This design was run with a modified .lib file in place of the original IHP SG13G2 PDK's. Gate delays, capacitances and power were changed (see the excerpt below), so these are not the results of the original IHP SG13G2. The PDK's .lef, .gds and wire RC files are unchanged.

==> config.mk <==
export PLATFORM = ihp-sg13g2
export DESIGN_NAME = led_pwm_driver
export DESIGN_NICKNAME = d
export VERILOG_FILES = /design/src/rtl/led_pwm_driver.sv
export SDC_FILE = /design/constraint.sdc
export NUM_CORES = 1
export LEC_CHECK = 0
export BUFFER_PORTS_ARGS = -buffer_cell sg13g2_buf_1
export CORE_AREA = 22 22 146 100
export DETAILED_ROUTE_END_ITERATION = 12
export DIE_AREA = 0 0 168 122
export GPL_ROUTABILITY_DRIVEN = 0
export GPL_TIMING_DRIVEN = 0
export LIB_FILES = /design/modified/sg13g2_stdcell_typ_1p20V_25C.lib
export PLACE_DENSITY = 0.87
export SKIP_CTS_REPAIR_TIMING = 1
export SYNTH_ARGS = -nofsm -noshare
export SYNTH_HDL_FRONTEND = slang
export SYNTH_SLANG_ARGS = --single-unit
==> constraint.sdc <==
create_clock -name clk -period 1.55 [get_ports clk]
set_input_delay 0.0775 -clock clk [delete_from_list [all_inputs] [get_ports clk]]
set_output_delay 0.0775 -clock clk [all_outputs]
set_load 0.03 [all_outputs]
==> src/rtl/led_pwm_driver.sv <==
// Memory-mapped LED controller: per-LED enable, global PWM brightness and per-LED blink.
// Define LED_BLINK_EN to build the blink engine; otherwise blink_phase is tied to 1.
module led_pwm_driver #(
    parameter int NUM_LEDS   = 16,
    parameter int PWM_BITS   = 8,
    parameter int BLINK_BITS = 24,
    parameter int BLINK_RST  = 12500000
) (
    input  logic                clk,
    input  logic                rst,
    input  logic [31:0]         writeData,
    input  logic                writeEnable,
    input  logic                readEnable,
    input  logic [29:0]         memAddress,
    output logic [31:0]         readData,
    output logic [NUM_LEDS-1:0] leds
);

    logic [2:0]            reg_sel;
    logic [NUM_LEDS-1:0]   led_on;
    logic [PWM_BITS-1:0]   duty;
    logic [PWM_BITS-1:0]   pwm_cnt;
    logic                  pwm_on;
    logic [NUM_LEDS-1:0]   blink_mask;
    logic [BLINK_BITS-1:0] blink_half;
    logic                  blink_phase;
    logic [31:0]           status;
    logic                  unused_bits;

    // Register decode happens upstream; only the low three word-address bits matter here.
    assign reg_sel     = memAddress[2:0];
    assign unused_bits = ^{memAddress[29:3], writeData};

    always_ff @(posedge clk) begin
        if (rst) begin
            led_on  <= '0;
            duty    <= '1;
            pwm_cnt <= '0;
        end else begin
            pwm_cnt <= pwm_cnt + PWM_BITS'(1);
            if (writeEnable && reg_sel == 3'd0) led_on <= writeData[NUM_LEDS-1:0];
            if (writeEnable && reg_sel == 3'd1) duty   <= writeData[PWM_BITS-1:0];
        end
    end

`ifdef LED_BLINK_EN
    logic [BLINK_BITS-1:0] blink_cnt;

    always_ff @(posedge clk) begin
        if (rst) begin
            blink_mask  <= '0;
            blink_half  <= BLINK_BITS'(BLINK_RST);
            blink_cnt   <= '0;
            blink_phase <= 1'b0;
        end else begin
            if (writeEnable && reg_sel == 3'd2) blink_mask <= writeData[NUM_LEDS-1:0];
            // Reprogramming the half-period restarts the blink from a known phase.
            if (writeEnable && reg_sel == 3'd3) begin
                blink_half  <= writeData[BLINK_BITS-1:0];
                blink_cnt   <= '0;
                blink_phase <= 1'b0;
            end else if (blink_cnt == blink_half) begin
                blink_cnt   <= '0;
                blink_phase <= ~blink_phase;
            end else begin
                blink_cnt <= blink_cnt + BLINK_BITS'(1);
            end
        end
    end
`else
    assign blink_mask  = '0;
    assign blink_half  = '0;
    assign blink_phase = 1'b1;
`endif

    // All-ones duty is fully on so that the reset brightness is truly 100%.
    assign pwm_on = (&duty) | (pwm_cnt < duty);

    always_ff @(posedge clk) begin
        if (rst) leds <= '0;
        else     leds <= led_on & {NUM_LEDS{pwm_on}} & (~blink_mask | {NUM_LEDS{blink_phase}});
    end

    assign status = 32'(pwm_cnt) | (32'(blink_phase) << 16);

    always_comb begin
        readData = 32'd0;
        if (readEnable) begin
            case (reg_sel)
                3'd0:    readData = 32'(led_on);
                3'd1:    readData = 32'(duty);
                3'd2:    readData = 32'(blink_mask);
                3'd3:    readData = 32'(blink_half);
                3'd4:    readData = status;
                default: readData = 32'd0;
            endcase
        end
    end

endmodule
==> ihp-sg13g2_excerpts/config.mk <==
# Excerpt of ihp-sg13g2/config.mk
# A value set with ?= is a default, which the design's own settings replace.
export DONT_USE_CELLS += \
sg13g2_lgcp_1 \
sg13g2_sighold \
sg13g2_slgcp_1 \
sg13g2_dfrbp_2
export MIN_ROUTING_LAYER    ?= Metal2
export MAX_ROUTING_LAYER    ?= Metal5
==> ihp-sg13g2_excerpts/tech.lef <==
# Excerpt of ihp-sg13g2/lef/sg13g2_tech.lef
LAYER Metal2
  TYPE ROUTING ;
  DIRECTION VERTICAL ;
  PITCH 0.48 ;
  WIDTH 0.20 ;
END Metal2
LAYER Metal3
  TYPE ROUTING ;
  DIRECTION HORIZONTAL ;
  PITCH 0.42 ;
  WIDTH 0.20 ;
END Metal3
LAYER Metal4
  TYPE ROUTING ;
  DIRECTION VERTICAL ;
  PITCH 0.48 ;
  WIDTH 0.20 ;
END Metal4
LAYER Metal5
  TYPE ROUTING ;
  DIRECTION HORIZONTAL ;
  PITCH 0.42 ;
  WIDTH 0.20 ;
END Metal5
# Excerpt of ihp-sg13g2/lef/sg13g2_stdcell.lef
SITE CoreSite
  CLASS CORE ;
  SIZE 0.48 BY 3.78 ;
END CoreSite
==> ihp-sg13g2_excerpts/setRC.tcl <==
# Excerpt of ihp-sg13g2/setRC.tcl
# Resistance in kohm and capacitance in pF, per um of wire. Final timing uses extracted values instead.
set_layer_rc -layer Metal2 -resistance 2.53519E-03 -capacitance 1.69121E-04
set_layer_rc -layer Metal3 -resistance 1.54329E-03 -capacitance 1.82832E-04
set_layer_rc -layer Metal4 -resistance 6.31424E-04 -capacitance 1.66454E-04
set_layer_rc -layer Metal5 -resistance 6.84051E-04 -capacitance 8.57431E-05
set_wire_rc -signal -resistance 2.07259E-03 -capacitance 1.73072E-04
set_wire_rc -clock -resistance 2.48603E-03 -capacitance 1.44812E-04
==> ihp-sg13g2_excerpts/modified/cells.lib <==
/* modified .lib: these are not the original PDK's values */
/* Excerpt of the modified library that the flow read. It holds, for a selection of cell families,
   the type with the most total area after synthesis of run 1. It also covers part of the worst
   setup path after synthesis of run 1. Some of that path's arcs have their delay table, with only
   the index points near the path's slews and loads. Of an arc's conditions, only those that set its
   delay on the path are kept. Further tables are examples, with their first few index points only.
   Everything else is left out. */
/* /design/modified/sg13g2_stdcell_typ_1p20V_25C.lib (modified) */
library (sg13g2_stdcell_typ_1p20V_25C) {
  delay_model : table_lookup;
  capacitive_load_unit (1,pf);
  leakage_power_unit : "1pW";
  time_unit : "1ns";
  voltage_unit : "1V";
  nom_voltage : 1.2;
  power_lut_template (POWER_7x7ds1) {
    variable_1 : input_transition_time;
    variable_2 : total_output_net_capacitance;
  }
  lu_table_template (TIMING_DELAY_7x7ds1) {
    variable_1 : input_net_transition;
    variable_2 : total_output_net_capacitance;
  }
  power_lut_template (passive_POWER_7x1ds1) {
    variable_1 : input_transition_time;
  }
  cell (sg13g2_a21oi_1) {
    area : 9.072;
    cell_leakage_power : 190.032;
    pin (Y) {
      direction : "output";
      function : "!((A1*A2)+B1)";
      max_capacitance : 0.3;
    }
    pin (A1) {
      direction : "input";
      capacitance : 0.00340573;
      rise_capacitance : 0.00337409;
      fall_capacitance : 0.00343737;
    }
    pin (A2) {
      direction : "input";
      capacitance : 0.00344592;
      rise_capacitance : 0.00349828;
      fall_capacitance : 0.00339357;
    }
    pin (B1) {
      direction : "input";
      capacitance : 0.00325247;
      rise_capacitance : 0.00333214;
      fall_capacitance : 0.0031728;
    }
  }
  cell (sg13g2_a221oi_1) {
    area : 14.5152;
    pin (Y) {
      direction : "output";
      function : "!((A1*A2)+(B1*B2)+C1)";
      max_capacitance : 0.3;
      timing () {
        related_pin : "B1";
        timing_sense : negative_unate;
        timing_type : combinational;
        when : "(A1 * !A2 * B2 * !C1)";
        cell_fall (TIMING_DELAY_7x7ds1) {
          index_1 ("0.0966, 0.174, 0.3294");
          index_2 ("0.001, 0.0234");
          values ( \
            "0.0764628, 0.181038", \
            "0.0963368, 0.218018", \
            "0.124018, 0.276929" \
          );
        }
      }
    }
    pin (A1) {
      direction : "input";
      capacitance : 0.0033522;
      rise_capacitance : 0.00332361;
      fall_capacitance : 0.00338079;
    }
    pin (A2) {
      direction : "input";
      capacitance : 0.00339279;
      rise_capacitance : 0.00344736;
      fall_capacitance : 0.00333823;
    }
    pin (B1) {
      direction : "input";
      capacitance : 0.00330472;
      rise_capacitance : 0.00329532;
      fall_capacitance : 0.00331412;
    }
    pin (B2) {
      direction : "input";
      capacitance : 0.00341327;
      rise_capacitance : 0.00348633;
      fall_capacitance : 0.00334021;
    }
    pin (C1) {
      direction : "input";
      capacitance : 0.00322717;
      rise_capacitance : 0.00331471;
      fall_capacitance : 0.00313963;
    }
  }
  cell (sg13g2_and2_1) {
    area : 9.072;
    cell_leakage_power : 246.322;
    pin (X) {
      direction : "output";
      function : "(A*B)";
      max_capacitance : 0.3;
      timing () {
        related_pin : "A";
        timing_sense : positive_unate;
        timing_type : combinational;
        cell_rise (TIMING_DELAY_7x7ds1) {
          index_1 ("0.0186, 0.0966");
          index_2 ("0.001, 0.0234, 0.039");
          values ( \
            "0.0729272, 0.14859, 0.196664", \
            "0.108336, 0.18507, 0.233059" \
          );
        }
      }
    }
    pin (A) {
      direction : "input";
      capacitance : 0.00279682;
      rise_capacitance : 0.00279881;
      fall_capacitance : 0.00279481;
    }
    pin (B) {
      direction : "input";
      capacitance : 0.00278973;
      rise_capacitance : 0.00284845;
      fall_capacitance : 0.00273101;
    }
  }
  cell (sg13g2_buf_1) {
    area : 7.2576;
    cell_leakage_power : 255.935;
    pin (X) {
      direction : "output";
      function : "A";
      max_capacitance : 0.3;
    }
    pin (A) {
      direction : "input";
      capacitance : 0.00235393;
      rise_capacitance : 0.00238444;
      fall_capacitance : 0.00232341;
    }
  }
  cell (sg13g2_buf_16) {
    area : 45.36;
    pin (X) {
      direction : "output";
      function : "A";
      max_capacitance : 4.8;
      timing () {
        related_pin : "A";
        timing_sense : positive_unate;
        timing_type : combinational;
        cell_fall (TIMING_DELAY_7x7ds1) {
          index_1 ("0.0186, 0.0966");
          index_2 ("0.001, 0.3744");
          values ( \
            "0.0549169, 0.112717", \
            "0.0871366, 0.146063" \
          );
        }
      }
    }
    pin (A) {
      direction : "input";
      capacitance : 0.0177319;
      rise_capacitance : 0.0180292;
      fall_capacitance : 0.0174346;
    }
  }
  cell (sg13g2_dfrbpq_1) {
    area : 48.9888;
    cell_leakage_power : 1061.87;
    pin (Q) {
      direction : "output";
      function : "IQ";
      max_capacitance : 0.3;
      timing () {
        related_pin : "CLK";
        timing_sense : non_unate;
        timing_type : rising_edge;
        cell_rise (TIMING_DELAY_7x7ds1) {
          index_1 ("0.0186, 0.0966");
          index_2 ("0.001, 0.0234");
          values ( \
            "0.239157, 0.338981", \
            "0.296641, 0.397344" \
          );
        }
      }
    }
    pin (CLK) {
      direction : "input";
      capacitance : 0.00279738;
      rise_capacitance : 0.00299904;
      fall_capacitance : 0.0025621;
      internal_power () {
        rise_power (passive_POWER_7x1ds1) {
          index_1 ("0.0186, 0.0966");
          values ( \
            "0.00740136, 0.00714254" \
          );
        }
      }
    }
    pin (D) {
      direction : "input";
      capacitance : 0.00143382;
      rise_capacitance : 0.00142363;
      fall_capacitance : 0.00144402;
    }
    pin (RESET_B) {
      direction : "input";
      capacitance : 0.00513753;
      rise_capacitance : 0.00514756;
      fall_capacitance : 0.00512916;
    }
    ff (IQ,IQN) {
      clear : "RESET_B'";
      clocked_on : "CLK";
      next_state : "D";
    }
  }
  cell (sg13g2_inv_1) {
    area : 5.4432;
    cell_leakage_power : 139.237;
    pin (Y) {
      direction : "output";
      function : "!(A)";
      max_capacitance : 0.3;
      timing () {
        related_pin : "A";
        timing_sense : negative_unate;
        timing_type : combinational;
        cell_rise (TIMING_DELAY_7x7ds1) {
          index_1 ("0.0186, 0.0966, 0.174");
          index_2 ("0.001, 0.0234, 0.039");
          values ( \
            "0.020976, 0.0865948, 0.1307", \
            "0.0406301, 0.129927, 0.175789", \
            "0.0504485, 0.164251, 0.215462" \
          );
        }
      }
    }
    pin (A) {
      direction : "input";
      capacitance : 0.0030395;
      rise_capacitance : 0.00309435;
      fall_capacitance : 0.00298465;
    }
  }
  cell (sg13g2_mux2_1) {
    area : 18.144;
    cell_leakage_power : 605.994;
    pin (X) {
      direction : "output";
      function : "(!S*A0)+(S*A1)";
      max_capacitance : 0.3;
      timing () {
        related_pin : "A0";
        timing_sense : positive_unate;
        timing_type : combinational;
        cell_rise (TIMING_DELAY_7x7ds1) {
          index_1 ("0.0186, 0.0966, 0.174");
          index_2 ("0.001, 0.0234, 0.039");
          values ( \
            "0.0964255, 0.182619, 0.236797", \
            "0.13977, 0.226369, 0.280665", \
            "0.169266, 0.256955, 0.311426" \
          );
        }
      }
      internal_power () {
        related_pin : "S";
        rise_power (POWER_7x7ds1) {
          index_1 ("0.0186, 0.0966, 0.174");
          index_2 ("0.001, 0.0234, 0.039");
          values ( \
            "0.00825986, 0.00860621, 0.00863123", \
            "0.00817674, 0.00850552, 0.00855867", \
            "0.00814835, 0.0084127, 0.00846876" \
          );
        }
      }
    }
    pin (A0) {
      direction : "input";
      capacitance : 0.00328105;
      rise_capacitance : 0.00333115;
      fall_capacitance : 0.00323093;
    }
    pin (A1) {
      direction : "input";
      capacitance : 0.00340384;
      rise_capacitance : 0.00345374;
      fall_capacitance : 0.00335394;
    }
    pin (S) {
      direction : "input";
      capacitance : 0.00595937;
      rise_capacitance : 0.00601398;
      fall_capacitance : 0.00590476;
    }
  }
  cell (sg13g2_nand2_1) {
    area : 7.2576;
    cell_leakage_power : 181.178;
    pin (Y) {
      direction : "output";
      function : "!(A*B)";
      max_capacitance : 0.3;
      internal_power () {
        related_pin : "B";
        rise_power (POWER_7x7ds1) {
          index_1 ("0.0186, 0.0966, 0.174");
          index_2 ("0.001, 0.0234, 0.039");
          values ( \
            "0.0013427, 0.00144426, 0.00142727", \
            "0.0012377, 0.00135056, 0.00135414", \
            "0.00131778, 0.00130811, 0.00133365" \
          );
        }
      }
    }
    pin (A) {
      direction : "input";
      capacitance : 0.00277049;
      rise_capacitance : 0.00281053;
      fall_capacitance : 0.00273045;
    }
    pin (B) {
      direction : "input";
      capacitance : 0.002859;
      rise_capacitance : 0.00297219;
      fall_capacitance : 0.00274579;
    }
  }
  cell (sg13g2_nand2b_1) {
    area : 9.072;
    pin (Y) {
      direction : "output";
      function : "!(!A_N*B)";
      max_capacitance : 0.3;
      timing () {
        related_pin : "A_N";
        timing_sense : positive_unate;
        timing_type : combinational;
        cell_rise (TIMING_DELAY_7x7ds1) {
          index_1 ("0.0966, 0.174");
          index_2 ("0.001, 0.0234, 0.039");
          values ( \
            "0.110219, 0.195416, 0.251799", \
            "0.137353, 0.223329, 0.279623" \
          );
        }
      }
    }
    pin (A_N) {
      direction : "input";
      capacitance : 0.00215249;
      rise_capacitance : 0.00218122;
      fall_capacitance : 0.00212377;
    }
    pin (B) {
      direction : "input";
      capacitance : 0.00290436;
      rise_capacitance : 0.00301796;
      fall_capacitance : 0.00279076;
    }
  }
  cell (sg13g2_nor2b_2) {
    area : 12.7008;
    cell_leakage_power : 260.647;
    pin (Y) {
      direction : "output";
      function : "!(A+!B_N)";
      max_capacitance : 0.6;
      timing () {
        related_pin : "A";
        timing_sense : negative_unate;
        timing_type : combinational;
        cell_rise (TIMING_DELAY_7x7ds1) {
          index_1 ("0.0186, 0.0966");
          index_2 ("0.001, 0.0468, 0.078");
          values ( \
            "0.0313363, 0.170256, 0.262234", \
            "0.0523314, 0.206288, 0.298408" \
          );
        }
      }
    }
    pin (A) {
      direction : "input";
      capacitance : 0.00504777;
      rise_capacitance : 0.0051869;
      fall_capacitance : 0.00490864;
    }
    pin (B_N) {
      direction : "input";
      capacitance : 0.00238562;
      rise_capacitance : 0.00242527;
      fall_capacitance : 0.00234597;
    }
  }
  cell (sg13g2_o21ai_1) {
    area : 9.072;
    cell_leakage_power : 208.956;
    pin (Y) {
      direction : "output";
      function : "!((A1+A2)*B1)";
      max_capacitance : 0.3;
      timing () {
        related_pin : "A1";
        timing_sense : negative_unate;
        timing_type : combinational;
        cell_rise (TIMING_DELAY_7x7ds1) {
          index_1 ("0.0186, 0.0966, 0.174");
          index_2 ("0.001, 0.0234, 0.039");
          values ( \
            "0.0614942, 0.205737, 0.304505", \
            "0.0877204, 0.235549, 0.334578", \
            "0.104773, 0.261064, 0.360455" \
          );
        }
      }
    }
    pin (A1) {
      direction : "input";
      capacitance : 0.0030344;
      rise_capacitance : 0.00311776;
      fall_capacitance : 0.00295103;
    }
    pin (A2) {
      direction : "input";
      capacitance : 0.00300654;
      rise_capacitance : 0.00317479;
      fall_capacitance : 0.00283829;
    }
    pin (B1) {
      direction : "input";
      capacitance : 0.00288867;
      rise_capacitance : 0.00296966;
      fall_capacitance : 0.00280768;
    }
  }
  cell (sg13g2_or2_1) {
    area : 9.072;
    cell_leakage_power : 221.747;
    pin (X) {
      direction : "output";
      function : "(A+B)";
      max_capacitance : 0.3;
      timing () {
        related_pin : "A";
        timing_sense : positive_unate;
        timing_type : combinational;
        cell_rise (TIMING_DELAY_7x7ds1) {
          index_1 ("0.0186, 0.0966, 0.174");
          index_2 ("0.001, 0.0234, 0.039");
          values ( \
            "0.057494, 0.124788, 0.169089", \
            "0.095401, 0.163229, 0.207584", \
            "0.119847, 0.188561, 0.232875" \
          );
        }
      }
    }
    pin (A) {
      direction : "input";
      capacitance : 0.00212313;
      rise_capacitance : 0.002115;
      fall_capacitance : 0.00213124;
    }
    pin (B) {
      direction : "input";
      capacitance : 0.00197552;
      rise_capacitance : 0.00202011;
      fall_capacitance : 0.00193093;
    }
  }
  cell (sg13g2_tiehi) {
    area : 7.2576;
    cell_leakage_power : 141.681;
    pin (L_HI) {
      direction : "output";
      function : "1";
    }
  }
  cell (sg13g2_xnor2_1) {
    area : 14.5152;
    cell_leakage_power : 412.906;
    pin (Y) {
      direction : "output";
      function : "!(A^B)";
      max_capacitance : 0.3;
      timing () {
        related_pin : "A";
        timing_sense : non_unate;
        timing_type : combinational;
        cell_rise (TIMING_DELAY_7x7ds1) {
          index_1 ("0.0186, 0.0966, 0.174");
          index_2 ("0.001, 0.0234");
          values ( \
            "0.0473246, 0.162181", \
            "0.0712859, 0.190167", \
            "0.0861711, 0.214339" \
          );
        }
      }
    }
    pin (A) {
      direction : "input";
      capacitance : 0.00567801;
      rise_capacitance : 0.00571153;
      fall_capacitance : 0.00564449;
    }
    pin (B) {
      direction : "input";
      capacitance : 0.00513919;
      rise_capacitance : 0.00516071;
      fall_capacitance : 0.00511768;
    }
  }
}
Results with the modified .lib:
## Yosys cells after proc, flatten, opt, wreduce, memory -nomap -nowiden

Index checks and enable logic that the tools add are counted.

| word-level totals | value |
|---|---|
| bits in registers | 48 |
| input port bits | 66 |
| output and inout bits | 48 |
| logic and storage cells | 16 |

| operators by class | value |
|---|---|
| add/sub/neg operators | 1 |
| order comparisons | 1 |
| equal/unequal tests | 2 |
| mux-type cells | 2 |
| bitwise operators | 2 |
| reductions and logical operators | 4 |

Operators by type and width:

| cell | number |
|---|---|
| 17-bit case mux with 3 select lines | 1 |
| 17-bit two-way mux | 1 |
| 16-bit bitwise AND | 1 |
| 8-bit by 1-bit adder with 8-bit output, second input constant | 1 |
| 8-bit less-than comparator | 1 |
| 8-bit AND reduction | 1 |
| 3-bit by 1-bit equality test with 1-bit output, second input constant | 1 |
| 3-bit equality test, second input constant | 1 |
| 3-bit logical NOT | 1 |
| 1-bit logical AND | 2 |
| 1-bit bitwise OR | 1 |

## Depth between registers and ports, before layout

Gate-level depths: netlist of run 1.

| logic depth | value |
|---|---|
| depth in word-level cells | 3 |
| gate-level depth with buffers | 7 |
| gate-level depth less buffers | 5 |

## Worst setup path before layout of run 1

Ideal clock, no wire load.

| timing path | value |
|---|---|
| kind | register -> register |
| start point | register duty[5] |
| end point | register leds[5] |
| setup time | 0.180 ns |
| arrival | 1.002 ns |
| required time | 1.370 ns |
| setup slack | 0.368 ns |
| cell stages (with the launch flop) | 8 |
| path buffers | 2 |
| clock period less this slack | 1.182 ns |
| cells stage by stage | dfrbpq_1 > nand2b_1 > nand3_1 > nor4_2 > a221oi_1 > buf_4 > buf_16 > nor2b_2 |

| between the ends | value |
|---|---|
| word-level cells in the longest chain between the ends | 3 |
| elaborated cells between the ends (all ways) | 4 |
| classes of those cells | order compare (1); bitwise (2); reduce/logical (1) |

Ends and longest elaborated chain:

| item | line | text |
|---|---|---|
| start, declared | 21 | `logic [PWM_BITS-1:0] duty;` |
| start signal, assigned | 42 | `if (writeEnable && reg_sel == 3'd1) duty <= writeData[PWM_BITS-1:0];` |
| 8-bit less-than comparator / 8-bit AND reduction (equally long branches) | 77 | `assign pwm_on = (&duty) \| (pwm_cnt < duty);` |
| 1-bit bitwise OR (*) | 77 |  |
| 16-bit bitwise AND (*) | 81 | `else leds <= led_on & {NUM_LEDS{pwm_on}} & (~blink_mask \| {NUM_LEDS{blink_phase}});` |
| end signal, assigned | 81 |  |
| end, declared | 16 | `output logic [NUM_LEDS-1:0] leds` |

Every way passes the cells marked *; elsewhere a longest branch is shown, timed or not.
A chain may end at the register's enable or synchronous reset.

## Worst setup path after layout of run 1

| timing path | value |
|---|---|
| start point | register duty[0] |
| end point | register leds[9] |

Same word-level chain as after synthesis.

## Use of the excerpt's cells after synthesis of run 1

Cells by type:

| cell type | number | area (um^2) |
|---|---|---|
| dfrbpq_1 | 48 | 2,351.5 |
| mux2_1 | 15 | 272.2 |
| nand2_1 | 35 | 254.0 |
| a21oi_1 | 17 | 154.2 |
| buf_1 | 21 | 152.4 |
| nor2b_2 | 10 | 127.0 |
| and2_1 | 11 | 99.8 |
| or2_1 | 8 | 72.6 |
| xnor2_1 | 4 | 58.1 |
| nand2b_1 | 6 | 54.4 |
| inv_1 | 9 | 49.0 |
| buf_16 | 1 | 45.4 |
| a221oi_1 | 2 | 29.0 |
| o21ai_1 | 2 | 18.1 |
| tiehi | 1 | 7.3 |
| types not in the excerpt (17) | 61 | 649.2 |
| all cells | 251 | 4,394.1 |

## Slew, load and delay along the worst setup path after synthesis of run 1

Ideal clock, no wire load.

| start of the path | value |
|---|---|
| kind | register -> register |
| launch clock arrival | 0.0000 ns |

Arcs:

| cell type | timing arc | edges | input transition (ns) | fanout | output load (pF) | arc delay (ns) | arrival at the output (ns) |
|---|---|---|---|---|---|---|---|
| dfrbpq_1 | CLK to Q | rise to rise | 0.0000 | 5 | 0.0152 | 0.2888 | 0.2888 |
| nand2b_1 | A_N to Y | rise to rise | 0.1099 | 2 | 0.0060 | 0.1337 | 0.4226 |
| nand3_1 | C to Y | rise to fall | 0.0712 | 2 | 0.0080 | 0.1520 | 0.5745 |
| nor4_2 | C to Y | fall to rise | 0.1211 | 1 | 0.0033 | 0.1369 | 0.7114 |
| a221oi_1 | B1 to Y | rise to fall | 0.1014 | 1 | 0.0037 | 0.0904 | 0.8018 |
| buf_4 | A to X | fall to fall | 0.0740 | 7 | 0.0326 | 0.0967 | 0.8985 |
| buf_16 | A to X | fall to fall | 0.0356 | 10 | 0.0491 | 0.0694 | 0.9679 |
| nor2b_2 | A to Y | fall to rise | 0.0223 | 1 | 0.0014 | 0.0336 | 1.0016 |

| end of the path | value |
|---|---|
| arrival | 1.0016 ns |
| required time | 1.3697 ns |
| setup slack | 0.3681 ns |

Results with the modified .lib:
==> run_results.csv, run 1 <==
group,metric,value,unit
finish,layout-drive-gt1-share,0.104,
yosys,synth_compound_area_frac,0.0734,
die,fp.coreArea,9360,um2
route,firstDrtPassIters,4,
finish,area_growth_syn_to_layout,24.0,%
place,numPortBuffers,54,
clock_network,clk_pin_slew,0.04,ns
clock_network,cts_made_buffers,9,
timing,min_period,1.44,ns
grt,grt_max_degree,9,
clock_network,insertion_delay,0.20,ns
grt,grt_pass1_vias,1997,
die,tap_cells,0,
worst_setup_path,cpPeakStageDelay,0.34,ns
worst_setup_path,startpoint_type,"flip-flop",
power,power.density,315,nW/um2
worst_setup_path,crit_type,"flip-flop to flip-flop",
finish,most-common-layout-cells,"84 x buf_1, 48 x tiehi, 40 x dfrbpq_1",
clock_network,h-tree-depth,3,
worst_setup_path,cp_common_cell,"a221oi_1",
clock_network,cts_root_buf,"buf_4",
route,drt-total-wl,9090,um
place,placed_cells,375,
worst_setup_path,cpLargestDelayFamily,"compound AO/OA/AOI/OAI gates",
clock_network,cts_tree,"done",
timing,hold_viol,0,
place,hpwl,7580,um
worst_setup_path,arrival,1.46,ns
route,drtIter0Drc,97,
hold_path,hold_class,"input port to flip-flop",
timing,post-route-period-util,0.929,
finish,fin_cells,385,
worst_setup_path,critical_path_required,1.57,ns
yosys,synthMuxAreaShare,0.0665,
yosys,avgSynthCellArea,17.5,um2
timing,drv_fanout,0,
route,drc,0,
yosys,syn_area,4390,um2
die,ios,114,
finish,fin_nets,453,
die,die-area,20500,um2
worst_setup_path,crit_chain,"and4_1 -> a221oi_1 -> o21ai_1 -> a221oi_1 -> buf_4 -> buf_16 -> buf_2 -> nor2b_2",
finish,fill_cells,529,
timing,tightest_slew,0.297,ns
power,p_total,1.71,mW
yosys,ys_ff_latch,48,
die,die_h,122,um
timing,final.setup_skew,0.00732,ns
timing,rsz0062_at_grt,"false",
route,avgRoutedWirePerCell,23.6,um
finish,final_common_cell,"buf_1",
yosys,synth-simple-area-share,0.221,
grt,antenna_found_initial,0,
run,drv_cap,0,
timing,slew_viol_final,0,
die,rows,20,
yosys,yosys_warnings,1,
worst_setup_path,cp_num_buf_inv,3,
status,outcome,"completed",
route,ant_nets,0,
yosys,synth_cells,251,
clock_network,cts.sinks,48,
worst_setup_path,critical_path.slowest_cell,"dfrbpq_1",
grt,grt_pass1_wl,13800,um
clock_network,cts_buffer_depth,2,
die,start_util,0.469,
timing,setup-violations-final,0,
die,die_w,168,um
yosys,ys_seq_area_frac,0.535,
timing,relSlewSlack,0.882,
worst_setup_path,end_kind,"flip-flop",
yosys,synth_cell_types,32,
route,num_vias,1884,
worst_setup_path,cp_max_fo,8,
grt,gr-total-overflow,0,
yosys,synth_comb_area_leader,"simple AND/OR/NAND/NOR gates",
finish,antenna_cells,0,
power,ir_worst_vdd,0.00643,V
power,leakage,624,nW
grt,grtUsageTotal,0.0614,
yosys,synth-main-ff-cell,"dfrbpq_1",
yosys,synth-xor-area-share,0.0231,
route,viasPerCell,4.89,
timing,timing.fmax,0.694,GHz
[sequential cells by signal, indices dropped and copies added, names as in the netlist]
name	cells
led_on	16
pwm_cnt	8
leds	16
duty	8
[synthesized netlist by cell type, types with 6 or more instances]
master | n | share of area
a21oi_1 | 17 | 0.035
a22oi_1 | 10 | 0.025
and2_1 | 11 | 0.023
buf_1 | 21 | 0.035
dfrbpq_1 | 48 | 0.54
inv_1 | 9 | 0.011
mux2_1 | 15 | 0.062
nand2_1 | 35 | 0.058
nand2b_1 | 6 | 0.012
nor2_1 | 17 | 0.028
nor2b_1 | 9 | 0.019
nor2b_2 | 10 | 0.029
or2_1 | 8 | 0.017
[worst register-to-register path, stage by stage, from the launching register on]
cell	delay [ns]
dfrbpq_1	0.34
and4_1	0.14
a221oi_1	0.16
o21ai_1	0.08
a221oi_1	0.19
buf_4	0.14
buf_16	0.06
buf_2	0.12
nor2b_2	0.05
[stage by stage]
stage | area [um2] | TNS (ns) | utilization | hold WS (ns) | worst slack, ns
after floorplan | 4840 | 0 | - | 0.216 | 0.368
after global placement | 5230 | 0 | 0.559 | 0.273 | 0.233
after detailed placement | 5290 | -0.375 | 0.566 | 0.272 | -0.0502
after CTS | 5430 | -0.544 | 0.579 | 0.0562 | -0.0727
after global routing | 5450 | 0 | 0.582 | 0.0510 | 0.0179
final | 5450 | 0 | 0.582 | 0.0706 | 0.109
[power breakdown]
group | switching (mW) | internal, mW
clock | 0.258 | 0.143
combinational | 0.118 | 0.0532
sequential | 0.0155 | 1.13
total | 0.391 | 1.32
[path summary, 6_finish.rpt]
| kind | startpoint | end | slack (ns) | cells after the start |
|---|---|---|---|---|
| worst max-delay path | duty[0] | leds[9] | 0.11 | 8 |
| worst min-delay path | writeData[10] | led_on[10] | 0.07 | 3 |
| worst max register to register | duty[0] | leds[9] | 0.11 | 8 |
| worst min register to register | led_on[10] | leds[10] | 0.42 | 1 |
[final cells by class]
class	instances	area [um2]	share of cell area
flip-flops and latches	48	2370	0.434
multi-input cells	164	1690	0.310
repair buffers	64	466	0.0856
tie cells	63	457	0.0839
plain buffers	28	292	0.0536
clock buffers	9	131	0.0240
inverters	9	49.0	0.00899
[routing by layer]
metal | part of all wire | routed length, um | global-route usage
Metal5 | 0.0047 | 43 | 0
Metal4 | 0.028 | 252 | 0.000233
Metal3 | 0.44 | 4010 | 0.104
Metal2 | 0.53 | 4790 | 0.147
[cell families after synthesis]
kind of cell,after synthesis
and+or+nand+nor,109
DFF,48
buffers and inverters,37
AOI/OAI and AO/OA,32
muxes,16
xor gates and xnor gates,7
other,2
No activity file was read; power rests on OpenSTA's default activity.
==> run 2, diff against run 1 <==
Settings changed: CORE_AREA 22 22 146 100 to 22 22 118 121, DIE_AREA 0 0 168 122 to 0 0 140 143, GPL_TIMING_DRIVEN 0 to unset.
Results with the modified .lib:
==> run 2 against run 1 <==
Against the previous run:
- highest routed layer is now Metal4
- sequential share of layout area grew 1.4 points
- largest power group unchanged
- first-iteration DRC count grew 7.2%
- via count barely moved
- sequential cell count unchanged
- critical path depth fell by 2
- critical endpoint is now leds[11]
- final cell count fell by 3.6%
- largest cell class unchanged
==> run_results.csv, run 2 (same netlist as run 1, synthesis figures left out) <==
group,metric,value,unit
status,outcome,"completed",
die,ios,114,
route,num_vias,1883,
timing,post-route-period-util,0.906,
timing,relSlewSlack,0.874,
finish,area_growth_syn_to_layout,19.3,%
grt,grt_busiest_layer,"Metal2",
die,tap_cells,0,
finish,fin_cells,371,
finish,layout_top_registers,"led_on: 16 flops, leds: 16 flops",
route,drt-total-wl,8500,um
clock_network,cts_root_buf,"buf_4",
clock_network,h-tree-depth,3,
clock_network,cts_buffer_depth,2,
clock_network,cts.sinks,48,
timing,slew_viol_final,0,
clock_network,cts_tree,"done",
clock_network,clk_pin_slew,0.04,ns
hold_path,hold_class,"input port to flip-flop",
route,firstDrtPassIters,4,
route,metal4_length,335,um
timing,setup-violations-final,0,
timing,setup_tns,0,ns
finish,antenna_cells,0,
route,wl_metal2,4810,um
timing,final.setup_skew,0.00474,ns
place,numPortBuffers,55,
timing,timing.fmax,0.712,GHz
worst_setup_path,end_kind,"flip-flop",
grt,grt_pass1_wl,12600,um
worst_setup_path,arrival,1.41,ns
die,die_w,140,um
timing,min_period,1.40,ns
timing,hold_viol,0,
die,die_h,143,um
timing,rsz0062_at_grt,"false",
place,placed_cells,362,
clock_network,insertion_delay,0.20,ns
grt,grt_max_degree,9,
die,rows,26,
grt,gr-total-overflow,0,
finish,final_common_cell,"buf_1",
worst_setup_path,crit_chain,"nand2b_1 -> nand3_1 -> nor4_2 -> a221oi_1 -> buf_2 -> nor2b_2",
route,drc,0,
timing,drv_fanout,0,
die,die-area,20000,um2
route,wl_metal3,3350,um
place,hpwl,7020,um
finish,fill_cells,514,
power,power.density,322,nW/um2
worst_setup_path,cpPeakStageDelay,0.36,ns
power,ir_worst_vdd,0.00231,V
grt,grt_util_metal3,0.0817,
clock_network,cts_made_buffers,9,
route,drtIter0Drc,104,
worst_setup_path,startpoint_type,"flip-flop",
finish,most-common-layout-cells,"77 x buf_1, 48 x dfrbpq_1, 48 x tiehi",
die,fp.coreArea,9390,um2
run,drv_cap,0,
die,start_util,0.468,
timing,tightest_slew,0.315,ns
grt,grtUsageTotal,0.0594,
worst_setup_path,crit_type,"flip-flop to flip-flop",
worst_setup_path,critical_path.slowest_cell,"dfrbpq_1",
worst_setup_path,cp_max_fo,8,
grt,grtUsagemetal2,0.167,
route,ant_nets,0,
route,viasPerCell,5.08,
grt,use_metal4,0.00121,
power,leakage,662,nW
finish,fin_nets,439,
route,avgRoutedWirePerCell,22.9,um
finish,layout-drive-gt1-share,0.0674,
worst_setup_path,critical_path_required,1.56,ns
grt,antenna_found_initial,0,
grt,grt_pass1_vias,1907,
run 2: changes by cell type in the layout (fill, tap and decap cells not counted), sizes merged:
cell | previous run | this run
buf | 101 | 87
run 2: through the flow:
stage                     utilization  area [um2]  setup slack (ns)  hold slack, ns  power (mW)
after global placement          0.544        5110             0.124           0.272        1.30
after CTS                       0.558        5240            0.0569          0.0609        1.70
after global routing            0.559        5240            0.0234          0.0642        1.76
final                           0.559        5240             0.146          0.0729        1.69
after floorplan                     -        4840             0.368           0.216        1.27
after detailed placement        0.544        5110            0.0923           0.278        1.30
run 2: where the power goes:
| part | internal (mW) | switching (mW) |
|---|---|---|
| registers | 1.12 | 0.0145 |
| clock network | 0.143 | 0.249 |
| logic | 0.0434 | 0.111 |
run 2: final cells by class:
| cell class | count | area [um2] | area share |
|---|---|---|---|
| Clock buffer | 9 | 131 | 0.0249 |
| Inverter | 9 | 49.0 | 0.00934 |
| Multi-Input combinational cell | 164 | 1690 | 0.322 |
| Sequential cell | 48 | 2350 | 0.448 |
| Tie cell | 63 | 457 | 0.0872 |
| Timing Repair Buffer | 78 | 568 | 0.108 |
run 2: final timing paths:
| kind | from | end | slack (ns) | cells past startpoint |
|---|---|---|---|---|
| setup / recovery | duty[5] | leds[11] | 0.15 | 6 |
| setup reg to reg | duty[5] | leds[11] | 0.15 | 6 |
| hold / removal | writeData[9] | led_on[9] | 0.07 | 3 |
| hold reg to reg | led_on[15] | leds[15] | 0.41 | 1 |
run 2: worst max-delay path: cells and delay by family, from the launching register on:
kind | cells | cell delay [ns]
AND/OR/NAND/NOR | 4 | 0.56
flip-flops | 1 | 0.36
AO/OA/AOI/OAI | 1 | 0.15
buffers and inverters | 1 | 0.15
run 2: per-layer routing:
metal   vias to the layer above  part of all wire
Metal5                        -                 0
Metal3                       59              0.39
Metal2                      799              0.57
Metal4                        0             0.039
Metal1                     1025                 -
==> run 3, diff against run 2 <==
Settings changed: ABC_AREA set to 1, BUFFER_PORTS_ARGS -buffer_cell sg13g2_buf_1 to -buffer_cell sg13g2_buf_4, CORE_AREA 22 22 118 121 to 22 22 117 120, DIE_AREA 0 0 140 143 to 0 0 139 142, PLACE_DENSITY 0.87 to 0.88.
Clock period 1.55 ns to 1.5 ns, I/O delays scaled along.
Results with the modified .lib:
==> run 3 against run 2 <==
Against the previous run:
- utilization increased by 7.2 points
- die area is 1.4% lower
- maximum frequency rose by 6.0%
- clock power increased by 2%
- via count increased by 10%
- final area is 7.4% higher
- synthesized area down 1.5%
- global-route usage up 0.27 points
- sequential share of layout area is 3.1 points lower
- sequential cell count unchanged
- final cell count grew 8.1%
- sequential power up 4%
- highest routed layer unchanged
==> run_results.csv, run 3 <==
group,metric,value,unit
status,outcome,"completed",
yosys,synthMostInstantiatedCell,"dfrbpq_1",
finish,layout_top_registers,"led_on: 16 flops, leds: 16 flops",
finish,antenna_cells,0,
timing,relSlewSlack,0.922,
route,drtIter0Drc,132,
finish,area_growth_syn_to_layout,30.1,%
route,drt-total-wl,8690,um
grt,grt_pass1_vias,2034,
timing,setup_ws,0.175,ns
timing,setup_tns,0,ns
yosys,ys_ff_latch,48,
die,fp.coreArea,8940,um2
place,numPortBuffers,55,
die,die_h,142,um
worst_setup_path,reg2reg_from,"duty[4]",
place,hpwl,7320,um
power,internal_power,1.37,mW
power,leakage,551,nW
worst_setup_path,end_kind,"flip-flop",
die,start_util,0.484,
place,place_ws,0.212,ns
timing,slew_viol_final,0,
route,num_vias,2078,
yosys,yosys.area.top_type,"dfrbpq_1",
hold_path,hold_class,"input port to flip-flop",
route,viasPerCell,5.18,
clock_network,cts_root_buf,"buf_4",
power,switching_share,0.223,
clock_network,cts_buffer_depth,2,
die,rows,25,
yosys,ys_seq_area_frac,0.543,
yosys,synth_cell_types,23,
power,power_frac_comb,0.100,
finish,layout-drive-gt1-share,0.190,
hold_path,hold_start,"rst",
grt,grt_pass1_wl,13300,um
clock_network,cts.sinks,48,
grt,antenna_found_initial,0,
yosys,synth-main-ff-cell,"dfrbpq_1",
clock_network,cts_made_buffers,9,
worst_setup_path,cp_max_fo,8,
grt,grt_max_degree,9,
grt,gr-total-overflow,0,
timing,tightest_slew,0.194,ns
worst_setup_path,startpoint_type,"flip-flop",
route,avgRoutedWirePerCell,21.7,um
worst_setup_path,critical_path_required,1.48,ns
die,die-area,19700,um2
power,power.density,313,nW/um2
worst_setup_path,arrival,1.31,ns
finish,fill_cells,479,
power,clkPwrFrac,0.228,
die,ios,114,
grt,grtUsageTotal,0.0620,
finish,fin_nets,469,
timing,min_period,1.32,ns
run,drv_cap,0,
route,ant_nets,0,
yosys,yosysTopAreaCellShare,0.543,
timing,post-route-period-util,0.883,
route,firstDrtPassIters,4,
timing,final.setup_skew,0.00483,ns
yosys,synth_common_cells,"48 x dfrbpq_1, 34 x a21oi_1, 34 x inv_1",
worst_setup_path,startpoint,"duty[4]",
finish,final_common_cell,"buf_4",
finish,fin_util,0.630,
yosys,avgSynthCellArea,15.4,um2
yosys,yosys_warnings,1,
yosys,synth_cells,282,
clock_network,h-tree-depth,3,
worst_setup_path,reg2reg_slack,0.18,ns
power,power_frac_seq,0.672,
timing,rsz0062_at_grt,"false",
finish,most-common-layout-cells,"64 x buf_4, 48 x dfrbpq_1, 48 x tiehi",
timing,drv_fanout,0,
timing,setup-violations-final,0,
die,tap_cells,0,
worst_setup_path,crit_type,"flip-flop to flip-flop",
timing,hold_viol,0,
die,die_w,139,um
yosys,synthTopCellsByArea,"dfrbpq_1 54%, a21oi_1 7.1%, o21ai_1 6.5%, nor3_1 4.4%, inv_1 4.3%",
clock_network,insertion_delay,0.19,ns
clock_network,cts_tree,"done",
route,drc,0,
timing,timing.fmax,0.755,GHz
power,switchingPower,0.394,mW
clock_network,clk_pin_slew,0.04,ns
yosys,syn_area,4330,um2
power,ir_worst_vdd,0.00200,V
[run 3: changes by cell type after synthesis, moves of 7 or more]
cell     before  now
a21oi_1      17   34
and2_1       11    0
and3_1        0    8
inv_1         9   34
mux2_1       15    0
nand2_1      35   21
nor2b_1       9    2
nor2b_2      10    1
nor3_1        3   21
o21ai_1       2   31
or2_1         8    0
[run 3: worst paths after layout]
path                              endpoint  cells after the start
worst max register to register    leds[14]                      8
worst min register to register   led_on[8]                      2
worst max-delay path              leds[14]                      8
worst min-delay path            pwm_cnt[0]                      2
[run 3: power groups by stage]
stage / combinational, mW / clock [mW] / sequential (mW)
6_report: 0.176 / 0.402 / 1.19
3_3_place_gp: 0.167 / 0 / 1.20
3_5_place_dp: 0.172 / 0 / 1.20
2_1_floorplan: 0.107 / 0 / 1.20
4_1_cts: 0.172 / 0.424 / 1.19
5_1_grt: 0.196 / 0.464 / 1.19
[run 3: cell families (layout without fill, tap and decap cells)]
group	Yosys count	count (layout)	synth area share
and+or+nand+nor	91	91	0.189
xor gates and xnor gates	1	1	0.00335
buffers and inverters	65	123	0.100
AOI/OAI and AO/OA	75	75	0.161
DFF	48	48	0.543
other	2	63	0.00335
[run 3: cell type report]
cell class	instances	area, um2	share of cell area
multi-input combinational	167	1530	0.271
sequential	48	2350	0.417
clock buffer	9	131	0.0232
inverter	37	207	0.0367
tie	63	457	0.0812
timing repair buffer	77	958	0.170
[run 3: metal layers]
| metal | vias to the layer above | global-route usage | wire, um |
|---|---|---|---|
| Metal1 | 1125 | - | - |
| Metal2 | 900 | 0.169 | 4620 |
| Metal3 | 53 | 0.0901 | 3720 |
| Metal4 | 0 | 0 | 351 |
| Metal5 | - | 0 | 0 |
[run 3: metrics by stage]
| step | hold WS, ns | power (mW) | instance area, um2 | instances |
|---|---|---|---|---|
| 6_report | 0.0362 | 1.77 | 5630 | 401 |
| 5_1_grt | 0.0229 | 1.85 | 5630 | 401 |
| 4_1_cts | 0.0264 | 1.78 | 5630 | 401 |
| 3_5_place_dp | 0.243 | 1.37 | 5500 | 392 |
| 3_3_place_gp | 0.241 | 1.37 | 5500 | 392 |
| 2_1_floorplan | 0.198 | 1.31 | 4770 | 343 |
[run 3: worst max-delay path, cell delays in order, from the launching register on]
cell      delay (ns)
dfrbpq_1        0.38
nand2_1         0.11
nor2_1          0.10
a21oi_1         0.09
nor2_1          0.06
nor2_1          0.04
nor2b_2         0.11
buf_1           0.12
nor3_1          0.10
